**src/rtl/fetch_fd_stage.sv**
```systemverilog
// Fetch stage and FD pipeline register: owns the PC, runs the instruction-memory
// handshake, and applies stall, redirect and halt rules to the FD register.
module fetch_fd_stage #(
  parameter logic [15:0] RESET_PC  = 16'h0000,
  parameter logic [15:0] NOP_INSTR = 16'h0800
) (
  input  logic        clk,
  input  logic        rst,
  input  logic        stall,
  input  logic        redirect,
  input  logic [15:0] redirect_pc,
  output logic        imem_rd,
  output logic [15:0] imem_addr,
  input  logic [15:0] imem_data,
  input  logic        imem_done,
  output logic [15:0] pc,
  output logic [15:0] FD_instr,
  output logic [15:0] FD_pc_inc,
  output logic        FD_valid,
  output logic        fetch_halted
);

  typedef enum logic [1:0] {StFetch, StWait, StDiscard, StHalted} state_e;

  state_e      state_q, state_d;
  logic [15:0] pc_q, pc_d;
  logic [15:0] fd_instr_q, fd_instr_d;
  logic [15:0] fd_pc_inc_q, fd_pc_inc_d;
  logic        fd_valid_q, fd_valid_d;
  logic        skid_valid_q, skid_valid_d;
  logic [15:0] skid_instr_q, skid_instr_d;
  logic [15:0] skid_pc_inc_q, skid_pc_inc_d;
  logic [15:0] target_q, target_d;

  logic [15:0] pc_plus2;
  logic        capture;
  logic        is_halt;

  assign pc_plus2 = pc_q + 16'd2;
  assign is_halt  = (imem_data[15:11] == 5'b00000);

  always_comb begin
    state_d       = state_q;
    pc_d          = pc_q;
    fd_instr_d    = fd_instr_q;
    fd_pc_inc_d   = fd_pc_inc_q;
    fd_valid_d    = fd_valid_q;
    skid_valid_d  = skid_valid_q;
    skid_instr_d  = skid_instr_q;
    skid_pc_inc_d = skid_pc_inc_q;
    target_d      = target_q;
    imem_rd       = 1'b0;
    imem_addr     = pc_q;
    capture       = 1'b0;

    unique case (state_q)
      StFetch: begin
        // No request is opened in a redirect cycle, so a flush never orphans a miss.
        imem_rd = !stall && !skid_valid_q && !redirect;
        capture = imem_rd && imem_done;
        if (imem_rd && !imem_done) begin
          state_d = StWait;
        end
      end
      StWait: begin
        imem_rd = 1'b1;
        capture = imem_done;
        if (imem_done) begin
          state_d = StFetch;
        end
      end
      StDiscard: begin
        imem_rd = 1'b1;
        if (imem_done) begin
          state_d = StFetch;
          pc_d    = target_q;
        end
      end
      StHalted: begin
        imem_rd = 1'b0;
      end
      default: begin
        state_d = StFetch;
      end
    endcase

    if (capture) begin
      pc_d = pc_plus2;
      if (is_halt) begin
        state_d = StHalted;
      end
      if (stall) begin
        skid_valid_d  = 1'b1;
        skid_instr_d  = imem_data;
        skid_pc_inc_d = pc_plus2;
      end else begin
        fd_instr_d  = imem_data;
        fd_pc_inc_d = pc_plus2;
        fd_valid_d  = 1'b1;
      end
    end else if (!stall) begin
      if (skid_valid_q) begin
        fd_instr_d   = skid_instr_q;
        fd_pc_inc_d  = skid_pc_inc_q;
        fd_valid_d   = 1'b1;
        skid_valid_d = 1'b0;
      end else begin
        fd_instr_d = NOP_INSTR;
        fd_valid_d = 1'b0;
      end
    end

    if (redirect) begin
      fd_instr_d   = NOP_INSTR;
      fd_pc_inc_d  = fd_pc_inc_q;
      fd_valid_d   = 1'b0;
      skid_valid_d = 1'b0;
      // An outstanding miss must still complete; park the target until it does.
      if ((state_q == StWait || state_q == StDiscard) && !imem_done) begin
        state_d  = StDiscard;
        target_d = redirect_pc;
        pc_d     = pc_q;
      end else begin
        state_d = StFetch;
        pc_d    = redirect_pc;
      end
    end

    if (rst) begin
      imem_rd = 1'b0;
    end
  end

  always_ff @(posedge clk) begin
    if (rst) begin
      state_q       <= StFetch;
      pc_q          <= RESET_PC;
      fd_instr_q    <= NOP_INSTR;
      fd_pc_inc_q   <= 16'h0000;
      fd_valid_q    <= 1'b0;
      skid_valid_q  <= 1'b0;
      skid_instr_q  <= NOP_INSTR;
      skid_pc_inc_q <= 16'h0000;
      target_q      <= RESET_PC;
    end else begin
      state_q       <= state_d;
      pc_q          <= pc_d;
      fd_instr_q    <= fd_instr_d;
      fd_pc_inc_q   <= fd_pc_inc_d;
      fd_valid_q    <= fd_valid_d;
      skid_valid_q  <= skid_valid_d;
      skid_instr_q  <= skid_instr_d;
      skid_pc_inc_q <= skid_pc_inc_d;
      target_q      <= target_d;
    end
  end

  assign pc           = pc_q;
  assign FD_instr     = fd_instr_q;
  assign FD_pc_inc    = fd_pc_inc_q;
  assign FD_valid     = fd_valid_q;
  assign fetch_halted = (state_q == StHalted);

endmodule

```
**config.mk**
```make
export PLATFORM = asap7
export DESIGN_NAME = fetch_fd_stage
export DESIGN_NICKNAME = d
export VERILOG_FILES = /design/src/rtl/fetch_fd_stage.sv
export SDC_FILE = /design/constraint.sdc
export NUM_CORES = 1
export LEC_CHECK = 0
export BUFFER_PORTS_ARGS = -buffer_cell BUFx2_ASAP7_75t_R
export CAP_MARGIN = 10
export CORE_MARGIN = 3
export CORE_UTILIZATION = 51
export CORNER = TC
export DETAILED_ROUTE_END_ITERATION = 6
export GPL_TIMING_DRIVEN = 1
export PLACE_DENSITY_LB_ADDON = 0.3
export SLEW_MARGIN = 20
export SYNTH_ARGS = -nofsm -noshare
export SYNTH_HDL_FRONTEND = slang
export SYNTH_SLANG_ARGS = --single-unit
```
**constraint.sdc**
```tcl
# times in ps, capacitances in fF
create_clock -name clk -period 305 [get_ports clk]
set_clock_uncertainty 15 [all_clocks]
set_input_delay 30.5 -clock clk [delete_from_list [all_inputs] [get_ports clk]]
set_output_delay 30.5 -clock clk [all_outputs]
set_load 2 [all_outputs]
```
**asap7_excerpts/config.mk**
```make
# Some lines of asap7/config.mk
# A value set with ?= is a default, which the design's own settings replace.
export DONT_USE_CELLS          = *x1p*_ASAP7* *xp*_ASAP7*
export DONT_USE_CELLS          += SDF* ICG*
export MIN_ROUTING_LAYER       ?= M2
export MIN_CLK_ROUTING_LAYER   ?= M4
export MAX_ROUTING_LAYER       ?= M7
```
**asap7_excerpts/tech.lef**
```lef
# Some lines of asap7/lef/asap7_tech_1x_201209.lef
LAYER M1
  TYPE ROUTING ;
  DIRECTION VERTICAL ;
  PITCH 0.036 ;
  WIDTH 0.018 ;
END M1
LAYER M2
  TYPE ROUTING ;
  DIRECTION HORIZONTAL ;
  WIDTH 0.018 ;
  PITCH 0.045 0.036 ;
END M2
LAYER M3
  TYPE ROUTING ;
  DIRECTION VERTICAL ;
  PITCH 0.036 ;
  WIDTH 0.018 ;
END M3
LAYER M4
  TYPE ROUTING ;
  DIRECTION HORIZONTAL ;
  PITCH 0.048 ;
  WIDTH 0.024 ;
END M4
LAYER M5
  TYPE ROUTING ;
  DIRECTION VERTICAL ;
  PITCH 0.048 ;
  WIDTH 0.024 ;
END M5
LAYER M6
  TYPE ROUTING ;
  DIRECTION HORIZONTAL ;
  PITCH 0.064 ;
  WIDTH 0.032 ;
END M6
LAYER M7
  TYPE ROUTING ;
  DIRECTION VERTICAL ;
  PITCH 0.064 ;
  WIDTH 0.032 ;
  TYPE ROUTING ;
  DIRECTION VERTICAL ;
END M7
# Some lines of asap7/lef/asap7sc7p5t_28_R_1x_220121a.lef
SITE asap7sc7p5t
  CLASS CORE ;
  SIZE 0.054 BY 0.270 ;
END asap7sc7p5t
```
**asap7_excerpts/setRC.tcl**
```tcl
# Some lines of asap7/setRC.tcl
# Resistance in kohm and capacitance in fF, per um of wire. Final timing uses extracted values instead.
set_layer_rc -layer M2 -resistance 4.62311E-02 -capacitance 1.84542E-01
set_layer_rc -layer M3 -resistance 3.63251E-02 -capacitance 1.53955E-01
set_layer_rc -layer M4 -resistance 2.03083E-02 -capacitance 1.89434E-01
set_layer_rc -layer M5 -resistance 1.93005E-02 -capacitance 1.71593E-01
set_layer_rc -layer M6 -resistance 1.18619E-02 -capacitance 1.76146E-01
set_layer_rc -layer M7 -resistance 1.25311E-02 -capacitance 1.47030E-01
set_wire_rc -signal -resistance 3.23151E-02 -capacitance 1.73323E-01
set_wire_rc -clock -resistance 5.13971E-02 -capacitance 1.44549E-01
```
**asap7_excerpts/cells.lib**
```liberty
/* An excerpt, not the whole library; the values are those that the flow read. It holds, for a
   selection of cell families, the type with the most total area after synthesis (run 1). Some cells
   of the worst setup path after layout (run 1) are included. Delay tables are given for some arcs
   of that path, cut to the rows and columns near its slews and loads. Where several tables fit an
   arc's edges, the slowest sets its delay; tables that set no delay on this path are left out.
   Units and nominal conditions, the same in each file, are given once. Everything else is left out.
   */
/* asap7/lib/NLDM/asap7sc7p5t_AO_RVT_TT_nldm_211120.lib.gz */
library (asap7sc7p5t_AO_RVT_TT_nldm_211120) {
  delay_model : table_lookup;
  capacitive_load_unit (1,ff);
  leakage_power_unit : "1pW";
  time_unit : "1ps";
  voltage_unit : "1V";
  input_threshold_pct_fall : 50;
  input_threshold_pct_rise : 50;
  nom_temperature : 25;
  nom_voltage : 0.7;
  output_threshold_pct_fall : 50;
  output_threshold_pct_rise : 50;
  slew_lower_threshold_pct_fall : 10;
  slew_lower_threshold_pct_rise : 10;
  slew_upper_threshold_pct_fall : 90;
  slew_upper_threshold_pct_rise : 90;
  operating_conditions (PVT_0P7V_25C) {
    process : 1;
    temperature : 25;
    voltage : 0.7;
  }
  lu_table_template (delay_template_7x7_x1) {
    variable_1 : input_net_transition;
    variable_2 : total_output_net_capacitance;
  }
  cell (AOI211x1_ASAP7_75t_R) {
    area : 0.17496;
    pin (Y) {
      direction : output;
      function : "(!A1 * !B * !C) + (!A2 * !B * !C)";
      max_capacitance : 46.08;
      timing () {
        related_pin : "B";
        timing_sense : negative_unate;
        timing_type : combinational;
        when : "(!A1 * A2 * !C)";
        cell_rise (delay_template_7x7_x1) {
          index_1 ("5, 10, 20");
          index_2 ("0.72, 1.44");
          values ( \
            "12.9564, 17.1978", \
            "14.2052, 18.4741", \
            "16.6929, 21.0094" \
          );
        }
      }
    }
    pin (A1) {
      direction : input;
      capacitance : 0.821352;
    }
    pin (A2) {
      direction : input;
      capacitance : 0.905058;
    }
    pin (B) {
      direction : input;
      capacitance : 0.880672;
    }
    pin (C) {
      direction : input;
      capacitance : 0.96419;
    }
  }
}
/* asap7/lib/NLDM/asap7sc7p5t_INVBUF_RVT_TT_nldm_220122.lib.gz */
library (asap7sc7p5t_INVBUF_RVT_TT_nldm_211120) {
  cell (BUFx2_ASAP7_75t_R) {
    area : 0.0729;
    leakage_power () {
      value : 136.426;
    }
    pin (Y) {
      direction : output;
      function : "A";
      max_capacitance : 92.16;
    }
    pin (A) {
      direction : input;
      capacitance : 0.534279;
    }
  }
  cell (INVx1_ASAP7_75t_R) {
    area : 0.04374;
    leakage_power () {
      value : 51.1588;
    }
    pin (Y) {
      direction : output;
      function : "!A";
      max_capacitance : 46.08;
    }
    pin (A) {
      direction : input;
      capacitance : 0.619928;
    }
  }
}
/* asap7/lib/NLDM/asap7sc7p5t_OA_RVT_TT_nldm_211120.lib.gz */
library (asap7sc7p5t_OA_RVT_TT_nldm_211120) {
  cell (OA211x2_ASAP7_75t_R) {
    area : 0.11664;
    leakage_power () {
      value : 158.446;
    }
    pin (Y) {
      direction : output;
      function : "(A1 * B * C) + (A2 * B * C)";
      max_capacitance : 92.16;
    }
    pin (A1) {
      direction : input;
      capacitance : 0.488092;
    }
    pin (A2) {
      direction : input;
      capacitance : 0.516908;
    }
    pin (B) {
      direction : input;
      capacitance : 0.393812;
    }
    pin (C) {
      direction : input;
      capacitance : 0.404454;
    }
  }
}
/* asap7/lib/NLDM/asap7sc7p5t_SEQ_RVT_TT_nldm_220123.lib */
library (asap7sc7p5t_SEQ_RVT_TT_nldm_220123) {
  lu_table_template (delay_template_7x7) {
    variable_1 : input_net_transition;
    variable_2 : total_output_net_capacitance;
  }
  cell (DFFHQNx1_ASAP7_75t_R) {
    area : 0.2916;
    leakage_power () {
      value : 229.737;
    }
    pin (QN) {
      direction : output;
      function : "IQN";
      max_capacitance : 46.08;
      timing () {
        related_pin : "CLK";
        timing_sense : non_unate;
        timing_type : rising_edge;
        cell_fall (delay_template_7x7) {
          index_1 ("20, 40");
          index_2 ("0.72, 1.44");
          values ( \
            "50.4067, 55.6394", \
            "56.0443, 61.2689" \
          );
        }
      }
    }
    pin (CLK) {
      direction : input;
      capacitance : 0.474736;
    }
    pin (D) {
      direction : input;
      capacitance : 0.558822;
    }
    ff (IQN,IQNN) {
      clocked_on : "CLK";
      next_state : "!D";
    }
  }
}
/* asap7/lib/NLDM/asap7sc7p5t_SIMPLE_RVT_TT_nldm_211120.lib.gz */
library (asap7sc7p5t_SIMPLE_RVT_TT_nldm_211120) {
  lu_table_template (delay_template_7x7_x1) {
    variable_1 : input_net_transition;
    variable_2 : total_output_net_capacitance;
  }
  cell (AND2x2_ASAP7_75t_R) {
    area : 0.08748;
    pin (Y) {
      direction : output;
      function : "(A * B)";
      max_capacitance : 92.16;
      timing () {
        related_pin : "A";
        timing_sense : positive_unate;
        timing_type : combinational;
        cell_fall (delay_template_7x7_x1) {
          index_1 ("10, 20, 40");
          index_2 ("1.44, 2.88");
          values ( \
            "21.725, 24.9537", \
            "25.4196, 28.5315", \
            "32.0602, 35.2617" \
          );
        }
      }
    }
    pin (A) {
      direction : input;
      capacitance : 0.483326;
    }
    pin (B) {
      direction : input;
      capacitance : 0.526322;
    }
  }
  cell (NAND2x1_ASAP7_75t_R) {
    area : 0.08748;
    leakage_power () {
      value : 91.2355;
    }
    pin (Y) {
      direction : output;
      function : "(!A) + (!B)";
      max_capacitance : 46.08;
    }
    pin (A) {
      direction : input;
      capacitance : 0.990183;
    }
    pin (B) {
      direction : input;
      capacitance : 0.990331;
    }
  }
  cell (OR4x1_ASAP7_75t_R) {
    area : 0.10206;
    pin (Y) {
      direction : output;
      function : "(A) + (B) + (C) + (D)";
      max_capacitance : 46.08;
      timing () {
        related_pin : "D";
        timing_sense : positive_unate;
        timing_type : combinational;
        cell_fall (delay_template_7x7_x1) {
          index_1 ("10, 20, 40, 80");
          index_2 ("2.88, 5.76, 11.52");
          values ( \
            "48.3407, 59.393, 79.099", \
            "50.2253, 61.2706, 80.98", \
            "53.5922, 64.6341, 84.3385", \
            "58.8766, 70.0989, 89.9795" \
          );
        }
      }
    }
    pin (A) {
      direction : input;
      capacitance : 0.596175;
    }
    pin (B) {
      direction : input;
      capacitance : 0.551855;
    }
    pin (C) {
      direction : input;
      capacitance : 0.547777;
    }
    pin (D) {
      direction : input;
      capacitance : 0.567232;
    }
  }
}
```
---- Word level (Yosys, flattened, before mapping) ----
Cells that the tools add are included.
word-level totals
  flip-flop bits (word level) ............. 100
  output and inout bits ................... 67
  word-level logic and storage cells ...... 70
operators by class
  $add $sub $neg .......................... 1
  equal/unequal tests ..................... 6
  mux-type cells .......................... 30
  bitwise logic cells ..................... 2
  reductions and logical operators ........ 22
operators by type and width
  cell                   number
  $mux 16                13
  $add 16x2->16 const B  1
  $mux 2                 6
  $mux 1                 8
  $reduce_and 2->1       3
  $reduce_and 3->1       2
  $reduce_bool 3->1      2
  $logic_and 1x1->1      5
  $logic_not 5->1        1
  $eq 2x2->1 const B     2
  $logic_not 1->1        4
  $ne 2x2->1 const B     2
  $pmux 2 s2             1
  $reduce_or 2->1        2
  $pmux 1 s3             1
  $eq 2x1->1 const B     1
  $logic_not 2->1        1
  $ne 2x1->1 const B     1
  $not 1->1              2
  $pmux 1 s2             1
  $reduce_bool 2->1      1
  $logic_or 1x1->1       1

---- Logic depth before layout (Yosys ltp) ----
Gate-level depths: netlist (run 1).
  depth in word-level cells ............... 9
  depth in mapped cells ................... 8
  mapped depth without buffers ............ 6

---- Worst setup path before layout (run 1) ----
Ideal clock, no wire load.
  path type ............................... reg-to-reg
  start ................................... reg pc_q[1] (netlist: imem_addr[1])
  end ..................................... reg fd_pc_inc_q[12] (netlist: FD_pc_inc[12])
  library setup time ...................... 20.2 ps
  arrival time ............................ 292.6 ps
  required time ........................... 269.8 ps
  path slack .............................. -22.8 ps
  stages on the path, launching flop included .. 8
  buffers on the path ..................... 1
  clock period less this slack ............ 327.8 ps
  path through ............................ DFFHQNx1 -> OR5x1 -> BUFx3 -> OR4x1 -> AND2x2 -> OR3x1 -> OA211x2 -> AOI211x1
between the ends
  longest elaborated chain between the ends .. 3
RTL lines
  what                      line  source
  start: declaration        26    logic [15:0] pc_q, pc_d;
  start signal: assignment  147   pc_q <= pc_d;
  $add 16x2->16             39    assign pc_plus2 = pc_q + 16'd2;
  $mux 16                   92    if (stall) begin
  $mux 16                   87    if (capture) begin
  end signal: assignment    149   fd_pc_inc_q <= fd_pc_inc_d;
  end: declaration          28    logic [15:0] fd_pc_inc_q, fd_pc_inc_d;
Every way passes these cells. The select of a mux whose other input is x is not followed.
A chain may end at the register's enable or synchronous reset.

---- Worst setup path in the final report (run 1) ----
Ends and elaborated chain as after synthesis.

---- Use of the excerpt's cells after synthesis (run 1) ----
cells by type
  cell type                      number  area of all instances (µm²)
  DFFHQNx1                       100     29.160
  OA211x2                        79      9.215
  NAND2x1                        51      4.461
  BUFx2                          60      4.374
  INVx1                          84      3.674
  AOI211x1                       13      2.274
  AND2x2                         10      0.875
  OR4x1                          7       0.714
  types not in the excerpt (17)  187     18.575
  total                          591     73.323

---- Cell delays on the worst setup path of the routed design (run 1) ----
Loads are pin plus wire capacitance. Wire resistance can move a delay away from a plain table lookup.
start of the path
  path type ............................... reg-to-reg
  launch clock arrival .................... 66.7 ps
arcs
  cell type  pins     edge in and out  input wire delay (ps)  slew at the input (ps)  output load (fF)  cell delay (ps)  output arrival (ps)
  DFFHQNx1   CLK->QN  rise->fall       0.0                    30.2                    1.29              57.4             124.1
  OR5x1      E->Y     fall->fall       0.1                    23.6                    2.94              60.9             185.1
  OR4x1      D->Y     fall->fall       0.4                    32.7                    3.18              53.3             238.8
  AND2x2     A->Y     fall->fall       0.3                    31.9                    1.24              28.9             268.1
  OR3x1      B->Y     fall->fall       0.1                    10.1                    1.44              32.1             300.2
  OA211x2    C->Y     fall->fall       0.1                    17.2                    0.99              39.9             340.2
  AOI211x1   B->Y     fall->rise       0.1                    13.8                    0.79              15.5             355.9
at the end point
  arrival time ............................ 355.9 ps
  required time ........................... 341.9 ps
  path slack .............................. -14.0 ps

==> results of run 1 <==
flip-flops by register name (all words and copies together) (netlist names):
| register | count |
|---|---|
| FD_instr | 16 |
| FD_pc_inc | 16 |
| FD_valid | 1 |
| imem_addr | 16 |
| skid_instr_q | 16 |
| skid_pc_inc_q | 16 |
| skid_valid_q | 1 |
| state_q | 2 |
| target_q | 16 |
metrics by stage:
step                std cells  instance area (um^2)
finish                    842                  91.2
CTS                       823                  89.1
floorplan                 591                  73.4
global route              842                  91.2
global placement          758                  82.9
detailed placement        758                  82.9
worst reg2reg max path: cells and delay by family, from the launching register on:
kind / cells / stage delay (ps)
simple gates: 4 / 176
compound gates: 2 / 56
flops: 1 / 57
report_power, final:
group	leakage, nW	switching, W	internal (W)
clock	2.70	0.000135	0.000117
combinational	66.6	0.0000779	0.0000773
sequential	22.1	0.00000681	0.000403
how the worst max path moves through the flow:
stage / from / to / slack, ps
after floorplan: imem_addr[1]$_SDFFE_PP0P_ / FD_pc_inc[12]$_SDFFE_PP0P_ / -23
after global placement: imem_addr[5]$_SDFFE_PP0P_ / FD_pc_inc[9]$_SDFFE_PP0P_ / -5
after detailed placement: imem_addr[5]$_SDFFE_PP0P_ / FD_pc_inc[9]$_SDFFE_PP0P_ / -8
after CTS: imem_addr[1]$_SDFFE_PP0P_ / FD_pc_inc[12]$_SDFFE_PP0P_ / -9
after global routing: imem_addr[1]$_SDFFE_PP0P_ / FD_pc_inc[12]$_SDFFE_PP0P_ / -17
final: imem_addr[1]$_SDFFE_PP0P_ / FD_pc_inc[12]$_SDFFE_PP0P_ / -14
timing repair:
action | CTS | global route
resized for setup | 9 | 13
hold buffers | 39 | 10
endpoints found under the setup margin | 8 | 44
endpoints found under the hold margin | 38 | 10
setup buffers | 9 | 5
cloned | 1 | 4
pin swaps | 18 | 15
cells in the final DEF, fill, tap and decap left out, types with 2 or more instances in the layout:
cell type  instances
BUFx4f             4
OR3x1             33
AND2x4             3
OA211x2           79
INVx5              2
BUFx12f            2
BUFx10             3
AO21x1            21
INVx1             83
AOI211x1          13
OR2x2             24
XNOR2x2           10
BUFx6f            11
DFFHQNx1         100
AO32x1            13
OR5x1              3
NAND2x1           51
XNOR2x1            2
BUFx4             11
NOR2x1            10
OR4x1              7
OA21x2            20
BUFx2            151
AND3x1            33
BUFx3             40
AOI21x1            5
AND2x2             8
OAI21x1            5
layer usage:
metal  vias to the layer above  wire, um
M1                        2319         -
M2                        3088       658
M3                         408       851
M4                          99       244
M5                           2       106
M6                           0         0
M7                           -         0
cell type report:
class	instances	area, um^2
fillers	674	47.3
repair buffers	210	17.5
clock buffers	13	1.79
multi-input cells	346	36.3
inverters	84	3.72
well taps	86	2.51
clock inverters	3	0.277
flip-flops and latches	100	29.2
kinds of logic after synthesis:
family | count (synthesis) | share of synthesized area, %
and+or+nand+nor | 174 | 21.1
DFF | 100 | 39.8
AOI/OAI and AO/OA | 158 | 25.1
xor gates and xnor gates | 12 | 2.66
buffers and inverters | 146 | 11.2
adders and majority gates | 1 | 0.179
==> key figures, run 1 <==
Status
  – Status: finished, violations left
  – Failing checks: negative setup slack

Worst setup path
  – Arrival time at the worst endpoint: 356 ps
  – Register-to-Register Path Depth: 6
  – Worst reg2reg startpoint: imem_addr[1]$_SDFFE_PP0P_
  – R2r setup slk: -14 ps
  – RR Endpoint: FD_pc_inc[12]$_SDFFE_PP0P_
  – Worst-path fanout max: 4
  – CP endpoint kind: flop
  – Slowest CP cell: OR5x1
  – Slowest stage delay, CP: roughly 60 ps
  – Crit. path cell count: 6
  – CP bufs+invs: 0
  – CP startpoint kind: flop
  – Crit path cell chain: OR5x1 -> OR4x1 -> AND2x2 -> OR3x1 -> OA211x2 -> AOI211x1
  – CP top delay family: simple AND/OR/NAND/NOR gates
  – Crit Path Category: flop to flop
  – WP data required: 342 ps

GRT
  – Global-route wire length before repair: 2.68 mm
  – GR Util M2: 14.0%
  – Largest net degree at the start of global routing: 33
  – M3 Usage GRT: 12.0%
  – Vias in the first global route: 5265
  – M4 capacity usage during global routing: 3.04%
  – Overall Global Routing Usage: under 10%
  – GR peak layer: M2
  – Gr ovfl total: 0

Detailed routing
  – First DRT Iteration DRCs: 161
  – Vias per cell: 7.03
  – Routed Antenna Nets: 0
  – Initial DRT Pass Iterations: 4
  – WL/cell: 2.21 um
  – # DRC: 0
  – Total wire length: 1.86 mm
  – Vias: 5916

Timing
  – Final Hold Fails: 0
  – Max-slew headroom: between 60% and 70%
  – PnR worst setup slack: -14.0 ps
  – Hold slack: 4.52 ps
  – TNS Setup: -86.7 ps
  – Worst-Margin Slew: 107 ps
  – Period utilization: 105%
  – Fmax: 3.13 GHz
  – Setup violators final: 16
  – Crit path time final: 319 ps
  – Final Slew Violations: 0
  – RSZ-0062 raised after global routing: true

Power
  – Total power: 0.000816 W
  – LEAKAGE: 91.4 nW
  – Pwr/cell area: 8950 nW/um^2
  – Worst VDD drop: 5.12 mV

CTS
  – CTS Root Buffer Type: BUFx4
  – CTS tree: done
  – CTS max path bufs: 2
  – CTS H-tree lvls: 3
  – Total CTS buffers: 9
  – Worst-path clk slew: 30 ps
  – Clock latency on the worst-skew pair: 67 ps
  – Sink Count: 100

Synthesis
  – Avg Inst Size Synth: between 0.1 and 0.15 um^2
  – Syn. warnings: 1
  – Synth cell types: 25
  – Top FF cell, synth: DFFHQNx1
  – Syn Inst Count: 591
  – Synthesized flop and latch total: 100
  – Async set or reset register ratio after synthesis: 0%
  – Synth top area share: 39.8%
  – Synth top area cells: DFFHQNx1 (40%), OA211x2 (13%), NAND2x1 (6.1%)
  – Synth cell count leaders: DFFHQNx1 (100), INVx1 (84), OA211x2 (79), BUFx2 (60), NAND2x1 (51)
  – Post-Syn Area: about 73 um^2
  – Synth area leader: DFFHQNx1
  – Seq/Total Area, Yosys: 39.8%
  – Count leader, synth: DFFHQNx1
  – Synthesized net count: approximately 630

Place
  – RD Place Congestion: between 0.5 and 0.6
  – Dpl ws: -7.57 ps
  – Hpwl dp: 1.33 mm
  – Port bufs: 103

Final layout
  – Area grow syn2layout: 24.4%
  – Post-route core utilization: approximately 66%
  – Share of cells above drive strength 1: 49.7%
  – Inserted Diodes: 0
  – Nets: slightly below 800

Hold path
  – Hold crit path type: primary input to flop
  – Worst Hold Launch: imem_data[15]
  – WHS Path Cells: 3
  – End of the worst hold path: skid_instr_q[15]$_SDFFE_PP0P_

Floorplan
  – Die Y: 18.0 um
  – Die W: between 15 and 20 um
  – Die area: 324 um^2
  – Row Count: 43
  – Core area: 139 um^2
  – Number of top-level pins: 104
  – Initial Util: 52.9%

Job
  – Max-capacitance violation count: 0
Power figures use the tool's default switching activity.
==> inputs of run 2 (changes only) <==
--- a/config.mk
+++ b/config.mk
@@ -7,11 +7,9 @@
 export LEC_CHECK = 0
 export BUFFER_PORTS_ARGS = -buffer_cell BUFx2_ASAP7_75t_R
 export CAP_MARGIN = 10
-export CORE_MARGIN = 3
 export CORE_UTILIZATION = 51
 export CORNER = TC
 export DETAILED_ROUTE_END_ITERATION = 6
-export GPL_TIMING_DRIVEN = 1
 export PLACE_DENSITY_LB_ADDON = 0.3
 export SLEW_MARGIN = 20
 export SYNTH_ARGS = -nofsm -noshare
==> run 2 against run 1 <==
Effect of this change: the flow still finishes with violations (negative setup slack); largest cell class unchanged; worst hold slack lost 0.48 ps; via count grew 0.76%; sequential power is essentially flat.
==> key figures, run 2 (synthesis gave the netlist of run 1 again) <==
Status
  – Status: finished, violations left
  – Failing checks: negative setup slack

Worst setup path
  – Worst-path fanout max: 4 (unchanged)
  – Crit Path Category: flop to flop
  – CP startpoint kind: flop
  – R2r setup slk: -7 ps (+7 ps)
  – Arrival time at the worst endpoint: 359 ps (+4 ps)
  – RR Endpoint: imem_addr[15]$_SDFFE_PP0P_
  – Register-to-Register Path Depth: 6 (unchanged)
  – WP data required: 353 ps (+11 ps)
  – Worst reg2reg startpoint: imem_addr[5]$_SDFFE_PP0P_
  – CP endpoint kind: flop

Hold path
  – WHS Path Cells: 4 (+1)
  – Worst Hold Launch: rst
  – Hold crit path type: primary input to flop
  – End of the worst hold path: skid_pc_inc_q[15]$_SDFFE_PP0P_

CTS
  – Sink Count: 100 (unchanged)
  – Clock latency on the worst-skew pair: 67 ps (about the same)
  – CTS tree: done
  – Total CTS buffers: 9 (unchanged)
  – CTS max path bufs: 2 (unchanged)
  – CTS H-tree lvls: 3 (unchanged)
  – Worst-path clk slew: 30 ps (about the same)
  – CTS Root Buffer Type: BUFx4

Power
  – Sw Pwr: 0.000213 W (-3.0%)
  – LEAKAGE: 90.4 nW (-1.1%)
  – Combinational Power Share: 18.4% (-0.6 points)
  – Sw Share: 25.5% (-1.4 points)
  – Pwr/cell area: 9170 nW/um^2 (+2.4%)
  – Internal power: 0.000622 W (+4.2%)
  – Clk pwr share: 32.6% (+1.8 points)
  – Sequential power share: 49.0% (-1.2 points)
  – Total power: 0.000835 W (+2.3%)
  – Worst VDD drop: 3.08 mV (-40%)

Floorplan
  – Core area: 142 um^2 (+2.3%)
  – Number of top-level pins: 104 (unchanged)
  – Die W: 14.0 um (-22%)
  – Row Count: 44 (+2.3%)
  – Die Y: 14.0 um (-22%)
  – Die area: 196 um^2 (-40%)
  – Initial Util: 51.7% (-1.2 points)

Detailed routing
  – Vias per cell: 7.06 (+0.52%)
  – First DRT Iteration DRCs: 119 (-26%)
  – Vias: 5961 (+0.76%)
  – WL/cell: 1.93 um (-13%)
  – Routed Antenna Nets: 0 (unchanged)
  – Total wire length: 1.63 mm (-12%)
  – # DRC: 0 (unchanged)
  – Initial DRT Pass Iterations: 3 (-1)

Final layout
  – Commonest non-fill, non-tap cells in the layout: BUFx2 (153), DFFHQNx1 (100), INVx1 (83)
  – Most common cell after layout, fill and taps aside: BUFx2
  – Nets: 789 (+0.13%)
  – Inserted Diodes: 0 (unchanged)
  – Area grow syn2layout: 24.2%
  – Final Instance Area: 91.1 um^2 (-0.14%)
  – Post-route core utilization: 64.2% (-1.6 points)
  – Share of cells above drive strength 1: 49.5% (-0.26 points)

Place
  – Placed cell area: 83.1 um^2 (+0.28%)
  – Port bufs: 103 (unchanged)
  – RD Place Congestion: 0.562 (-1.9%)
  – Hpwl dp: 1.11 mm (-16%)
  – Dpl ws: -4.25 ps (+3.32 ps)

Timing
  – Final Hold Fails: 0 (unchanged)
  – RSZ-0062 raised after global routing: true
  – Crit path time final: 312 ps (-7.12 ps)
  – Worst-Margin Slew: 112 ps (+4.49 ps)
  – Final Slew Violations: 0 (unchanged)
  – PnR worst setup slack: -6.88 ps (+7.12 ps)
  – Fmax: 3.21 GHz (+2.3%)
  – Hold slack: 4.04 ps (-0.478 ps)
  – Setup violators final: 6 (-10)
  – Max-slew headroom: 65.0% (-1.4 points)
  – Period utilization: 102% (-2.3 points)

GRT
  – Gr ovfl total: 0 (unchanged)
  – Largest net degree at the start of global routing: 33 (unchanged)
  – Global-route wire length before repair: 2.57 mm (-4.4%)
  – Vias in the first global route: 5340 (+1.4%)
  – Overall Global Routing Usage: 10.2% (+3.7 points)

Job
  – Max-capacitance violation count: 0 (unchanged)
[run 2: changes by cell type in the layout (fill, tap and decap cells not counted), moves of 2 or more]
cell    delta
BUFx10     -2
BUFx3      +7
INVx5      -2
BUFx2      +2
BUFx6f     -2
BUFx4      -2
BUFx4f     -2
[run 2: how the worst max path moves through the flow]
stage	slack, ps	startpoint	cells after the start	to
floorplan	-23	imem_addr[1]$_SDFFE_PP0P_	7	FD_pc_inc[12]$_SDFFE_PP0P_
global placement	-2	imem_addr[5]$_SDFFE_PP0P_	7	FD_pc_inc[10]$_SDFFE_PP0P_
detailed placement	-4	imem_addr[5]$_SDFFE_PP0P_	7	FD_pc_inc[10]$_SDFFE_PP0P_
CTS	-6	imem_addr[1]$_SDFFE_PP0P_	6	imem_addr[15]$_SDFFE_PP0P_
global route	-12	imem_addr[5]$_SDFFE_PP0P_	6	imem_addr[15]$_SDFFE_PP0P_
finish	-7	imem_addr[5]$_SDFFE_PP0P_	6	imem_addr[15]$_SDFFE_PP0P_
[run 2: per-stage QoR]
step / TNS, ps / instances
floorplan: -132 / 591
global placement: -1.67 / 762
detailed placement: -7.99 / 762
CTS: -28.1 / 824
global route: -81.7 / 844
finish: -16.2 / 844
[run 2: area by class of cell]
cell class	count	area, um^2
timing repair buffer	211	17.1
tap	88	2.57
sequential	100	29.2
fill	736	50.7
multi-input combinational	346	36.2
clock inverter	1	0.0729
inverter	84	3.70
clock buffer	14	2.19
[run 2: critical path, cell delays in order, from the launching register on]
cell and delay, ps:
DFFHQNx1 57, OR5x1 57, OR4x1 52, OR4x1 46, XNOR2x1 24, AND2x2 23
OA211x2 31
[run 2: timing repair]
action | CTS | global route
gates resized for setup | 9 | 2
setup buffers | 8 | 7
hold buffers | 39 | 11
pin swaps | 11 | 26
endpoints found under the setup margin | 5 | 32
endpoints found under the hold margin | 38 | 11
cloned | 0 | 2
[run 2: routing by layer]
layer	wire length, um	vias to the layer above	GRT usage (%)
M5	67	0	3.75
M6	0	0	0
M4	181	76	2.80
M3	754	438	19.1
M2	629	3127	24.3
M7	0	-	0
M1	-	2320	-
[run 2: power by group through the flow]
| stage | sequential [W] | clock, W | combinational (W) |
|---|---|---|---|
| 2_1_floorplan | 0.000427 | 0 | 0.0000955 |
| 3_3_place_gp | 0.000426 | 0 | 0.000135 |
| 3_5_place_dp | 0.000426 | 0 | 0.000136 |
| 4_1_cts | 0.000409 | 0.000273 | 0.000148 |
| 5_1_grt | 0.000410 | 0.000284 | 0.000161 |
| 6_report | 0.000409 | 0.000272 | 0.000154 |
